### src/rtl/mem_access_pkg.sv
// Shared types and helpers for the memory access controller.
package mem_access_pkg;

  typedef enum logic [1:0] {
    IDLE,
    SETUP,
    ACCESS,
    RESP
  } mac_state_e;

  // Width of the ACCESS dwell counter; covers WAIT_CYCLES up to 15.
  localparam int WAIT_W = 4;

  // Widest word the parity helper accepts; callers zero-extend into it.
  localparam int PARITY_MAX_W = 64;

  // Even-parity bit: makes the total count of ones (data + bit) even.
  function automatic logic even_parity(input logic [PARITY_MAX_W-1:0] d);
    return ^d;
  endfunction

endpackage

### src/rtl/mem_array.sv
// DEPTH x WORD_W register-file storage: synchronous write, combinational read, no reset.
module mem_array #(
  parameter int WORD_W = 8,
  parameter int DEPTH  = 8,
  parameter int ADDR_W = 3
) (
  input  logic              i_clock,
  input  logic              i_we,
  input  logic [ADDR_W-1:0] i_waddr,
  input  logic [WORD_W-1:0] i_wdata,
  input  logic [ADDR_W-1:0] i_raddr,
  output logic [WORD_W-1:0] o_rdata
);

  logic [WORD_W-1:0] mem_q [DEPTH];

  // Word write; the controller only enables it for in-range addresses.
  always_ff @(posedge i_clock) begin
    if (i_we) begin
      mem_q[i_waddr] <= i_wdata;
    end
  end

  assign o_rdata = mem_q[i_raddr];

endmodule

### src/rtl/mem_access_ctrl.sv
// Memory access controller: req/ready accept, programmable access dwell,
// valid/ack response. Optional per-word even parity when
// MEM_ACCESS_CTRL_PARITY_EN is defined (adds the i_flip_parity test input).
//
// state  | meaning
// -------+-------------------------------------------------------------
// IDLE   | ready for a request; op/addr/wdata captured on accept
// SETUP  | range check latched, dwell counter loaded
// ACCESS | dwell WAIT_CYCLES cycles; last cycle commits write / samples read
// RESP   | response valid and stable until acknowledged
module mem_access_ctrl
  import mem_access_pkg::*;
#(
  parameter int DATA_W      = 8,
  parameter int DEPTH       = 8,
  parameter int ADDR_W      = (DEPTH > 1) ? $clog2(DEPTH) : 1,
  parameter int WAIT_CYCLES = 1
) (
  input  logic              i_clock,
  input  logic              i_reset,
  input  logic              i_req,
  input  logic              i_operation,
  input  logic [ADDR_W-1:0] i_addr,
  input  logic [DATA_W-1:0] i_wdata,
  input  logic              i_ack,
`ifdef MEM_ACCESS_CTRL_PARITY_EN
  input  logic              i_flip_parity,
`endif
  output logic              o_ready,
  output logic              o_valid,
  output logic [DATA_W-1:0] o_rdata,
  output logic              o_err,
  output logic              o_busy
);

`ifdef MEM_ACCESS_CTRL_PARITY_EN
  localparam int WORD_W = DATA_W + 1;
`else
  localparam int WORD_W = DATA_W;
`endif

  mac_state_e        state_q, state_d;
  logic              op_q, op_d;
  logic [ADDR_W-1:0] addr_q, addr_d;
  logic [DATA_W-1:0] wdata_q, wdata_d;
  logic              addr_err_q, addr_err_d;
  logic [WAIT_W-1:0] wait_cnt_q, wait_cnt_d;
  logic [DATA_W-1:0] rdata_q, rdata_d;
  logic              err_q, err_d;
`ifdef MEM_ACCESS_CTRL_PARITY_EN
  logic              flip_q, flip_d;
`endif

  logic              mem_we;
  logic [WORD_W-1:0] mem_wword;
  logic [WORD_W-1:0] mem_rword;
  logic              par_mismatch;

  mem_array #(
    .WORD_W(WORD_W),
    .DEPTH (DEPTH),
    .ADDR_W(ADDR_W)
  ) u_mem_array (
    .i_clock(i_clock),
    .i_we   (mem_we),
    .i_waddr(addr_q),
    .i_wdata(mem_wword),
    .i_raddr(addr_q),
    .o_rdata(mem_rword)
  );

  // Stored word and read-side parity check.
  always_comb begin
    par_mismatch = 1'b0;
`ifdef MEM_ACCESS_CTRL_PARITY_EN
    mem_wword    = {even_parity(PARITY_MAX_W'(wdata_q)) ^ flip_q, wdata_q};
    par_mismatch = even_parity(PARITY_MAX_W'(mem_rword[DATA_W-1:0])) != mem_rword[DATA_W];
`else
    mem_wword    = wdata_q;
`endif
  end

  // Next-state, capture, dwell counter and response computation.
  always_comb begin
    state_d    = state_q;
    op_d       = op_q;
    addr_d     = addr_q;
    wdata_d    = wdata_q;
    addr_err_d = addr_err_q;
    wait_cnt_d = wait_cnt_q;
    rdata_d    = rdata_q;
    err_d      = err_q;
    mem_we     = 1'b0;
`ifdef MEM_ACCESS_CTRL_PARITY_EN
    flip_d     = flip_q;
`endif
    unique case (state_q)
      IDLE: begin
        if (i_req) begin
          state_d = SETUP;
          op_d    = i_operation;
          addr_d  = i_addr;
          wdata_d = i_wdata;
`ifdef MEM_ACCESS_CTRL_PARITY_EN
          flip_d  = i_flip_parity;
`endif
        end
      end
      SETUP: begin
        addr_err_d = int'(addr_q) >= DEPTH;
        wait_cnt_d = WAIT_W'(WAIT_CYCLES - 1);
        state_d    = ACCESS;
      end
      ACCESS: begin
        if (wait_cnt_q == '0) begin
          state_d = RESP;
          // A reset landing on the commit edge drops the write.
          mem_we  = op_q && !addr_err_q && !i_reset;
          if (addr_err_q) begin
            rdata_d = '0;
            err_d   = 1'b1;
          end else if (op_q) begin
            rdata_d = wdata_q;
            err_d   = 1'b0;
          end else begin
            rdata_d = mem_rword[DATA_W-1:0];
            err_d   = par_mismatch;
          end
        end else begin
          wait_cnt_d = wait_cnt_q - WAIT_W'(1);
        end
      end
      RESP: begin
        if (i_ack) begin
          state_d = IDLE;
        end
      end
    endcase
  end

  // State and datapath registers with synchronous reset.
  always_ff @(posedge i_clock) begin
    if (i_reset) begin
      state_q    <= IDLE;
      op_q       <= 1'b0;
      addr_q     <= '0;
      wdata_q    <= '0;
      addr_err_q <= 1'b0;
      wait_cnt_q <= '0;
      rdata_q    <= '0;
      err_q      <= 1'b0;
`ifdef MEM_ACCESS_CTRL_PARITY_EN
      flip_q     <= 1'b0;
`endif
    end else begin
      state_q    <= state_d;
      op_q       <= op_d;
      addr_q     <= addr_d;
      wdata_q    <= wdata_d;
      addr_err_q <= addr_err_d;
      wait_cnt_q <= wait_cnt_d;
      rdata_q    <= rdata_d;
      err_q      <= err_d;
`ifdef MEM_ACCESS_CTRL_PARITY_EN
      flip_q     <= flip_d;
`endif
    end
  end

  assign o_ready = (state_q == IDLE);
  assign o_busy  = !o_ready;
  assign o_valid = (state_q == RESP);
  assign o_rdata = rdata_q;
  assign o_err   = err_q;

endmodule

### config.mk
export PLATFORM = ihp-sg13g2
export DESIGN_NAME = mem_access_ctrl
export DESIGN_NICKNAME = d
export VERILOG_FILES = /design/src/rtl/mem_access_pkg.sv /design/src/rtl/mem_array.sv /design/src/rtl/mem_access_ctrl.sv
export SDC_FILE = /design/constraint.sdc
export NUM_CORES = 1
export LEC_CHECK = 0
export CORE_UTILIZATION = 40
export DETAILED_ROUTE_END_ITERATION = 10
export DONT_BUFFER_PORTS = 1
export HOLD_SLACK_MARGIN = 0.08
export PLACE_DENSITY = 0.66
export SETUP_SLACK_MARGIN = 0.4
export SLEW_MARGIN = 30
export SYNTH_ARGS = -nofsm -noshare
export SYNTH_HDL_FRONTEND = slang
export SYNTH_HIERARCHICAL = 1
export SYNTH_SLANG_ARGS = --single-unit
### constraint.sdc
create_clock -name i_clock -period 1.85 [get_ports i_clock]
set_clock_uncertainty 0.2 [all_clocks]
set_input_delay 0.0925 -clock i_clock [delete_from_list [all_inputs] [get_ports i_clock]]
set_output_delay 0.0925 -clock i_clock [all_outputs]
set_load 0.01 [all_outputs]
==> key figures, run 1 <==
Setup path
  – CP Class: register to register
  – FF-to-FF Start: wait_cnt_q[3]$_SDFFE_PP0P_
  – CP Capture Point: u_mem_array/mem_q[7][0]$_DFFE_PP_
  – Critical Path AT: 1.45 ns
  – Critical Path Sink Type: register
  – R2R cell count: 8
  – Reg-to-reg endpoint: u_mem_array/mem_q[7][0]$_DFFE_PP_
  – Worst EP required: 1.82 ns
  – Reg2Reg Setup Slack: 0.37 ns
  – Max FO, Critical Path: 4
  – Setup crit start kind: register
  – Worst Setup SP: wait_cnt_q[3]$_SDFFE_PP0P_

Synth
  – Post-synth top area cell: dfrbpq_1
  – FF+latch count, synth: 90
  – Most used DFF post-synth: dfrbpq_1
  – Syn Inst Count: 319
  – Post-synthesis sequential area ratio: 56.41%
  – Average size of a mapped cell: 24.50 sq um
  – Synth top area share: 56.41%
  – Count leader, synth: dfrbpq_1
  – Warnings, synthesis: 4
  – Synth cell count leaders: dfrbpq_1, mux2_1, a21oi_1
  – Mapped Area: 7816 sq um
  – Main area contributors after synthesis: dfrbpq_1, mux2_1, mux4_1
  – Yosys cell types: 32

Placed design
  – IO Port Bufs: 0
  – Gpl congestion: 0.4873
  – DPL Wire Length: 9.408 mm

GRT
  – Antenna violations before repair: 0
  – Vias in the first global route: 2956
  – Largest net degree at the start of global routing: 28
  – Aggregate global routing overflow: 0
  – Gr usage total: 6.147%
  – First-pass GRT wire length: 20.80 mm

Detailed routing
  – ANT nets after route: 0
  – Via-per-instance ratio: 5.765
  – Drt pass-1 iters: 4
  – Vias: 2721
  – Final Routed Wirelength: 13.38 mm
  – DRC: 0
  – Violation count after the first detailed-route iteration: 145
  – Avg WL per Cell: 28.36 um

Die
  – Die W: 174.8 um
  – I/O pin count: 28
  – Die Ht: 174.8 um
  – Die area: 30550 sq um
  – Well-tap cell count: 0
  – Starting density of the core: 41.26%
  – Std cell rows: 36
  – Core box area: 18940 sq um

CTS
  – CTS H-tree lvls: 4
  – Clk sinks: 90
  – Clk pin slew, worst setup/hold paths: 0.03 ns
  – CTS tree: done
  – Root buffer cell: buf_8
  – Clock tree buffer depth: 2
  – Num CTS Buffers: 17
  – Worst skew pair latency: 0.29 ns
  – Hold-fix buffers, CTS: 1

Layout
  – Layout area overhead: 24.67%
  – Area of the multi-input gates: 3128 sq um
  – Flip-flop and latch area: 4422 sq um
  – Final nets: 475
  – Fraction of layout cells with a size suffix above 1: 14.83%
  – Inserted Diodes: 0
  – Fill cells: 1024

Timing
  – Final Max Slew Viols: 0
  – Hold violation count in the final report: 25
  – RSZ-0062 raised after global routing: yes
  – Max Freq: 674.3 MHz
  – Max-fanout violation count: 1
  – Period utilisation layout: 80.16%
  – Setup violators final: 0
  – Hold Slack: -0.3451 ns
  – Worst relative slew slack: 89.38%
  – Slew @ Worst Pin: 0.2663 ns
  – Final Critical Period: 1.483 ns
  – Fin Setup TNS: 0 ns

Pwr
  – Power per Cell Area: 514.5 nW/um^2
  – Peak VDD IR: 2489 uV
  – Leak: 638.2 nW
  – Tot Pwr: 5.014 mW

Run status
  – Failing checks: negative hold slack, max-fanout violations
  – Status: finished, violations left

Run
  – Max_cap viols: 0

Worst hold path
  – Worst min path class: primary input to register
## routing by layer
metal	GRT usage (%)	routed length, um
Metal5	0	0
Metal4	0.07416	129
Metal3	9.585	5764
Metal2	15.62	7490
## flip-flops by register name, summed over array words and instances, names as in the netlist
| register | count |
|---|---|
| u_mem_array/mem_q | 64 |
| state_q | 2 |
| wait_cnt_q | 4 |
| mem_wword | 8 |
| op_q | 1 |
| addr_q | 3 |
| o_rdata | 8 |
## timing repair
action / 4_1_cts / 5_1_grt
setup buffers: 18 / 10
hold endpoints to repair: 67 / 32
setup endpoints to repair: 70 / 54
pin swaps: 5 / 4
gates resized for setup: 11 / 12
## logic make-up (layout without fill, tap and decap cells)
family / count (synthesis) / in the layout / synth area share (%)
AOI/OAI and AO/OA: 40 / 40 / 4.758
buffers and inverters: 25 / 90 / 3.784
DFF: 90 / 90 / 56.41
muxes: 97 / 97 / 26.60
other: 3 / 91 / 0.2786
and+or+nand+nor: 64 / 64 / 8.171
## cells in the final DEF (no fill, tap or decap), types with 2 or more instances in the layout
master,Yosys,final
tiehi,2,90
dfrbpq_1,90,83
mux2_1,81,80
buf_1,8,39
a21oi_1,24,24
nor3_1,20,17
buf_16,1,16
mux4_1,16,16
buf_8,4,15
o21ai_1,13,13
nand3_1,12,12
inv_1,4,10
dfrbpq_2,0,7
nand2b_2,4,5
nor2_2,5,5
buf_2,6,4
buf_4,1,4
and2_1,3,3
nor3_2,0,3
nor2_1,3,3
nand2_1,4,3
nand2_2,1,2
nand2b_1,3,2
or4_2,2,2
or2_2,1,2
a22oi_1,2,2
## through the flow
step | util, % | hold slack [ns] | instance area (sq um) | setup slack [ns] | cells
after floorplan | - | 0.001820 | 8486 | 0.3426 | 407
after global placement | 44.28 | -0.03787 | 8388 | 0.2535 | 411
final | 51.45 | -0.3451 | 9745 | 0.3670 | 472
after CTS | 50.55 | -0.3558 | 9575 | 0.4003 | 462
after global routing | 51.45 | -0.3608 | 9745 | 0.3145 | 472
after detailed placement | 44.28 | -0.03954 | 8388 | 0.2244 | 411
## worst max-delay path, cell delays in order, from the launching register on
cell      delay (ns)
dfrbpq_2        0.18
nor4_2          0.18
nand2_2         0.10
nor3_2          0.09
buf_1           0.10
nand2_2         0.09
or2_2           0.20
buf_1           0.09
mux2_1          0.14
## power by group
group | switching (mW) | total [mW] | internal [mW]
registers | 0.0411 | 2.76 | 2.71
logic | 0.141 | 0.284 | 0.143
clock network | 0.616 | 1.97 | 1.36
total | 0.798 | 5.01 | 4.22
## layout make-up
type	instances	share of cell area, %
sequential	90	45.37
timing repair buffer	53	6.759
clock inverter	6	0.3351
multi-input combinational	201	32.10
inverter	5	0.2979
tie	91	6.777
clock buffer	26	8.360
## how the worst min path moves through the flow
stage	depth (start not counted)	endpoint	start
after floorplan	2	addr_q[0]$_SDFFE_PP0P_	i_addr[0]
after global placement	1	wait_cnt_q[0]$_SDFFE_PP0P_	i_reset
after detailed placement	1	wait_cnt_q[0]$_SDFFE_PP0P_	i_reset
after CTS	1	op_q$_SDFFE_PP0P_	i_reset
after global routing	1	o_rdata[0]$_SDFFE_PP0P_	i_reset
final	1	state_q[0]$_SDFFE_PP0P_	i_reset
No activity file was read; power rests on OpenSTA's default activity.
==> run 2: changes to the inputs <==
- PLACE_DENSITY: 0.66 -> 0.69
- clock period: 1.85 -> 1.34 ns (I/O delays scaled with it)
==> key figures, run 2 (same netlist as run 1, synthesis figures left out) <==
Layout
  – Largest register by flop count: u_mem_array/mem_q
  – Final nets: 478
  – Max FFs per register: 64
  – Fraction of layout cells with a size suffix above 1: 20.84%
  – Most frequent cells in the layout: tiehi, dfrbpq_1, mux2_1
  – Inserted Diodes: 0
  – Layout area overhead: 28.62%
  – Final Cell Area: 10050 sq um
  – Leading cell type in the layout, fill and taps excluded: tiehi
  – Final core occ: 53.07%

Placed design
  – Gpl congestion: 0.4388
  – DPL Wire Length: 9.349 mm
  – IO Port Bufs: 0
  – Placed inst area: 8758 sq um

Detailed routing
  – ANT nets after route: 0
  – Via-per-instance ratio: 5.701
  – Final Routed Wirelength: 12.87 mm
  – Violation count after the first detailed-route iteration: 127
  – Vias: 2708
  – DRC: 0
  – Avg WL per Cell: 27.10 um
  – Drt pass-1 iters: 4

Setup path
  – CP max stage delay: 0.18 ns
  – Worst EP required: 1.32 ns
  – Critical path cell sequence: nor4_2, nand2_2, nor3_2, nand2_2, nor2_2, buf_4, mux2_1
  – CP most frequent cell: nand2_2
  – Worst path top cell family by delay: simple AND/OR/NAND/NOR gates
  – Critical-path cell with the highest stage delay: dfrbpq_2
  – Worst Setup SP: wait_cnt_q[3]$_SDFFE_PP0P_
  – Buf/Inv on CP: 1
  – Setup crit start kind: register
  – Max FO, Critical Path: 4
  – Critical Path Sink Type: register
  – Critical Path AT: 1.42 ns
  – FF-to-FF Start: wait_cnt_q[3]$_SDFFE_PP0P_
  – CP Class: register to register

Timing
  – Worst relative slew slack: 88.23%
  – Final Max Slew Viols: 0
  – Max-fanout violation count: 1
  – Setup violators final: 64
  – Max Freq: 692.4 MHz
  – Hold Slack: -0.3758 ns
  – Worst setup margin: -0.1043 ns
  – Period utilisation layout: 107.8%
  – Final Critical Period: 1.444 ns
  – RSZ-0062 raised after global routing: yes
  – Slew @ Worst Pin: 0.2951 ns
  – Hold violation count in the final report: 66
  – Fin Setup TNS: -4.169 ns

CTS
  – Root buffer cell: buf_8
  – CTS H-tree lvls: 4
  – Num CTS Buffers: 17
  – Clock tree buffer depth: 2
  – CTS tree: done
  – Worst skew pair latency: 0.30 ns
  – Clk sinks: 90
  – Clk pin slew, worst setup/hold paths: 0.03 ns

Run
  – Max_cap viols: 0

Die
  – Die area: 30550 sq um
  – Well-tap cell count: 0
  – Die W: 174.8 um
  – Core box area: 18940 sq um
  – Std cell rows: 36
  – I/O pin count: 28
  – Die Ht: 174.8 um
  – Starting density of the core: 41.26%

GRT
  – Largest net degree at the start of global routing: 28
  – Aggregate global routing overflow: 0
  – Gr usage total: 6.063%
  – Vias in the first global route: 2930
  – First-pass GRT wire length: 20.69 mm
  – Antenna violations before repair: 0

Pwr
  – Peak VDD IR: 6591 uV
  – Leak: 630.6 nW
  – Tot Pwr: 7.055 mW
  – Power per Cell Area: 701.8 nW/um^2

Run status
  – Status: finished, violations left
  – Failing checks: negative hold slack, max-fanout violations, negative setup slack

Worst hold path
  – HP Start: i_reset
  – Worst min path class: primary input to register
run 2: cell types whose count changed in the layout (fill, tap and decap cells not counted), moves of 2 or more:
cell and delta:
nor3_1 -10, nor3_2 +10, buf_1 -7, buf_8 +6, a21oi_1 -3, a21oi_2 +3, buf_16 +2, buf_2 +2
mux2_1 -2, mux2_2 +2
run 2: through the flow:
step,hold slack (ns),std cells,setup slack (ns)
after CTS,-0.3744,473,-0.09912
final,-0.3758,475,-0.1043
after global routing,-0.4015,475,-0.2019
after floorplan,-0.02368,407,-0.1671
after global placement,-0.06250,431,-0.08246
after detailed placement,-0.06205,431,-0.1107
run 2: report_power, final:
part           switching [mW]  internal [mW]
clock network           0.844           1.87
registers              0.0527           3.75
logic                   0.229          0.306
run 2: what timing repair did:
action	CTS	global route
endpoints found under the setup margin	93	93
hold endpoints to repair	74	77
pin swaps	19	8
gates resized for setup	34	14
setup buffers	10	2
run 2: path summary, 6_finish.rpt:
check                                      end  slack [ns]  cells after the start
max reg2reg  u_mem_array/mem_q[5][1]$_DFFE_PP_       -0.10                      7
min reg2reg  u_mem_array/mem_q[2][6]$_DFFE_PP_        0.12                      1
min                 wait_cnt_q[0]$_SDFFE_PP0P_       -0.38                      1
max          u_mem_array/mem_q[5][1]$_DFFE_PP_       -0.10                      7
run 2: final cells by class:
cell class | instances | area, sq um
Inverter | 5 | 39.92
Fill cell | 984 | 8889
Sequential cell | 90 | 4422
Timing Repair Buffer | 56 | 856.4
Clock buffer | 26 | 814.7
Clock inverter | 6 | 32.66
Tie cell | 91 | 660.4
Multi-Input combinational cell | 201 | 3228
run 2: per-layer routing:
layer,routed length [um],track usage [%]
Metal5,0,0
Metal4,108,0
Metal3,5400,9.042
Metal2,7365,16.02
==> run 3: changes to the inputs <==
- SKIP_CTS_REPAIR_TIMING: default -> 1
- SYNTH_HIERARCHICAL: 1 -> default
==> key figures, run 3 <==
Setup path
  – FF-to-FF Start: wait_cnt_q[1]$_SDFFE_PP0P_
  – CP Class: register to register
  – Critical Path Sink Type: register
  – Worst EP required: 1.32 ns
  – R2R cell count: 7
  – Reg-to-reg endpoint: u_mem_array.mem_q[7][7]$_DFFE_PP_
  – Setup crit start kind: register
  – Max FO, Critical Path: 7
  – Reg2Reg Setup Slack: -0.08 ns
  – Critical Path AT: 1.40 ns

Timing
  – Hold Slack: -0.3796 ns
  – Worst relative slew slack: 91.15%
  – Worst setup margin: -0.07540 ns
  – Final Critical Period: 1.415 ns
  – Hold violation count in the final report: 90
  – Period utilisation layout: 105.6%
  – RSZ-0062 raised after global routing: yes
  – Max-fanout violation count: 1
  – Slew @ Worst Pin: 0.2219 ns
  – Final Max Slew Viols: 0
  – Setup violators final: 58
  – Max Freq: 706.5 MHz
  – Fin Setup TNS: -1.225 ns

Pwr
  – Clock power share: 39.1%
  – Peak VDD IR: 20640 uV
  – Int Pwr: 5.849 mW
  – Switching portion of total power: 16.55%
  – Psw: 1.160 mW
  – Combinational share of power: 7.1%
  – Reg power frac: 53.8%
  – Leak: 616.9 nW
  – Power per Cell Area: 686.4 nW/um^2

Die
  – Well-tap cell count: 0
  – Core box area: 18940 sq um
  – Die Ht: 174.8 um
  – I/O pin count: 28
  – Std cell rows: 36
  – Die W: 174.8 um
  – Starting density of the core: 41.28%
  – Die area: 30560 sq um

Placed design
  – Setup slack at placement: -0.05953 ns
  – Gpl congestion: 0.4771
  – DPL Wire Length: 10.27 mm
  – Cell Count Post-Placement: 500
  – Placed inst area: 8983 sq um
  – IO Port Bufs: 0

CTS
  – Num CTS Buffers: 17
  – Clk pin slew, worst setup/hold paths: 0.03 ns
  – Clk sinks: 90
  – Clock tree buffer depth: 2
  – Root buffer cell: buf_8
  – CTS tree: done
  – Worst skew pair latency: 0.30 ns
  – CTS H-tree lvls: 4

Detailed routing
  – Avg WL per Cell: 26.38 um
  – Via-per-instance ratio: 5.688
  – Routed wl Metal3: 6.077 mm
  – Vias: 3083
  – Metal2 wire length: 8.064 mm
  – ANT nets after route: 0
  – Violation count after the first detailed-route iteration: 122
  – Drt pass-1 iters: 4
  – Final Routed Wirelength: 14.30 mm
  – WL Metal4: 149 um
  – DRC: 0

Synth
  – Warnings, synthesis: 1
  – Main area contributors after synthesis: dfrbpq_1, mux2_1, a21oi_1
  – Yosys cell types: 27
  – Synth cell count leaders: dfrbpq_1, mux2_1, a21oi_1, nand2_1, buf_1
  – Post-synthesis sequential area ratio: 56.38%
  – Syn Inst Count: 377
  – FF+latch count, synth: 90
  – Average size of a mapped cell: 20.74 sq um
  – Post-synth top area cell: dfrbpq_1
  – Mapped Area: 7820 sq um
  – Synth top area share: 56.38%
  – Count leader, synth: dfrbpq_1
  – Most used DFF post-synth: dfrbpq_1

Layout
  – Final std cells w/o fill: 542
  – Max FFs per register: 64
  – Fill cells: 1002
  – Final nets: 545
  – Largest register by flop count: u_mem_array.mem_q
  – Inserted Diodes: 0
  – Layout area overhead: 30.58%
  – Fraction of layout cells with a size suffix above 1: 19.74%
  – Final Cell Area: 10210 sq um
  – Most frequent cells in the layout: tiehi, dfrbpq_1, mux2_1
  – Leading cell type in the layout, fill and taps excluded: tiehi

GRT
  – Vias in the first global route: 3280
  – Gr usage total: 6.483%
  – Antenna violations before repair: 0
  – First-pass GRT wire length: 22.11 mm
  – Largest net degree at the start of global routing: 36
  – Aggregate global routing overflow: 0

Run status
  – Status: finished, violations left
  – Failing checks: negative hold slack, max-fanout violations, negative setup slack

Worst hold path
  – Hold Path End: addr_q[1]$_SDFFE_PP0P_
  – Worst min path class: primary input to register
  – HP Start: i_reset
  – Worst Hold Depth: 1

Run
  – Max_cap viols: 0
[run 3: cell count changes in the layout (fill, tap and decap cells not counted), moves of 7 or more]
cell | before | now
a21oi_2 | 3 | 11
a22oi_1 | 2 | 11
buf_1 | 32 | 43
buf_2 | 6 | 14
mux4_1 | 16 | 4
nand2_1 | 2 | 22
nand2_2 | 3 | 15
nand2b_1 | 2 | 13
nand3_1 | 12 | 4
nor3_2 | 13 | 6
[run 3: area by class of cell]
type	count	area (sq um)	share of cell area, %
multi-input cells	246	3257	31.89
flip-flops and latches	90	4424	43.32
clock inverters	6	32.66	0.3198
repair buffers	73	967.1	9.471
clock buffers	26	814.7	7.978
tie cells	91	660.4	6.468
inverters	10	56.25	0.5508
[run 3: how the worst max path moves through the flow]
stage,to,slack (ns),start
6_report,u_mem_array.mem_q[7][7]$_DFFE_PP_,-0.08,wait_cnt_q[1]$_SDFFE_PP0P_
5_1_grt,u_mem_array.mem_q[7][6]$_DFFE_PP_,-0.13,wait_cnt_q[1]$_SDFFE_PP0P_
4_1_cts,u_mem_array.mem_q[7][2]$_DFFE_PP_,-0.08,wait_cnt_q[1]$_SDFFE_PP0P_
3_5_place_dp,u_mem_array.mem_q[7][2]$_DFFE_PP_,-0.06,wait_cnt_q[1]$_SDFFE_PP0P_
3_3_place_gp,o_rdata[5]$_SDFFE_PP0P_,-0.06,wait_cnt_q[1]$_SDFFE_PP0P_
2_1_floorplan,u_mem_array.mem_q[1][1]$_DFFE_PP_,-0.13,wait_cnt_q[1]$_SDFFE_PP0P_
[run 3: metrics by stage]
| step | hold WS [ns] | total power, mW | util [%] |
|---|---|---|---|
| after floorplan | -0.02979 | 4.077 | - |
| after global placement | -0.06355 | 4.186 | 47.42 |
| after detailed placement | -0.06148 | 4.193 | 47.42 |
| after CTS | -0.3751 | 6.949 | 51.90 |
| after global routing | -0.3771 | 7.206 | 53.91 |
| final | -0.3796 | 7.009 | 53.91 |
[run 3: critical path, stage by stage, from the launching register on]
cell and delay (ns):
dfrbpq_2 0.18, or3_1 0.15, or3_1 0.15, buf_8 0.10, buf_16 0.08, nor3_2 0.13
buf_2 0.15, mux2_1 0.16
[run 3: power by group through the flow]
stage | Combinational, mW | Sequential [mW] | Clock, mW
5_1_grt | 0.543 | 3.77 | 2.89
6_report | 0.500 | 3.77 | 2.74
4_1_cts | 0.399 | 3.76 | 2.79
3_3_place_gp | 0.391 | 3.80 | 0
2_1_floorplan | 0.302 | 3.78 | 0
3_5_place_dp | 0.396 | 3.80 | 0
[run 3: logic make-up (layout without fill, tap and decap cells)]
family	after synthesis	count (layout)	share of synthesized area, %
other	2	91	0.1856
AO/OA/AOI/OAI	71	71	8.881
multiplexers	77	77	18.89
buffers and inverters	39	115	3.852
flip-flops	90	90	56.38
AND/OR/NAND/NOR	98	98	11.81
[run 3: routing by layer]
metal	track usage (%)	share of wire [%]	vias up
Metal1	-	-	1641
Metal2	16.48	56	1406
Metal3	10.16	42	34
Metal4	0	1.0	2
Metal5	0	0.063	-
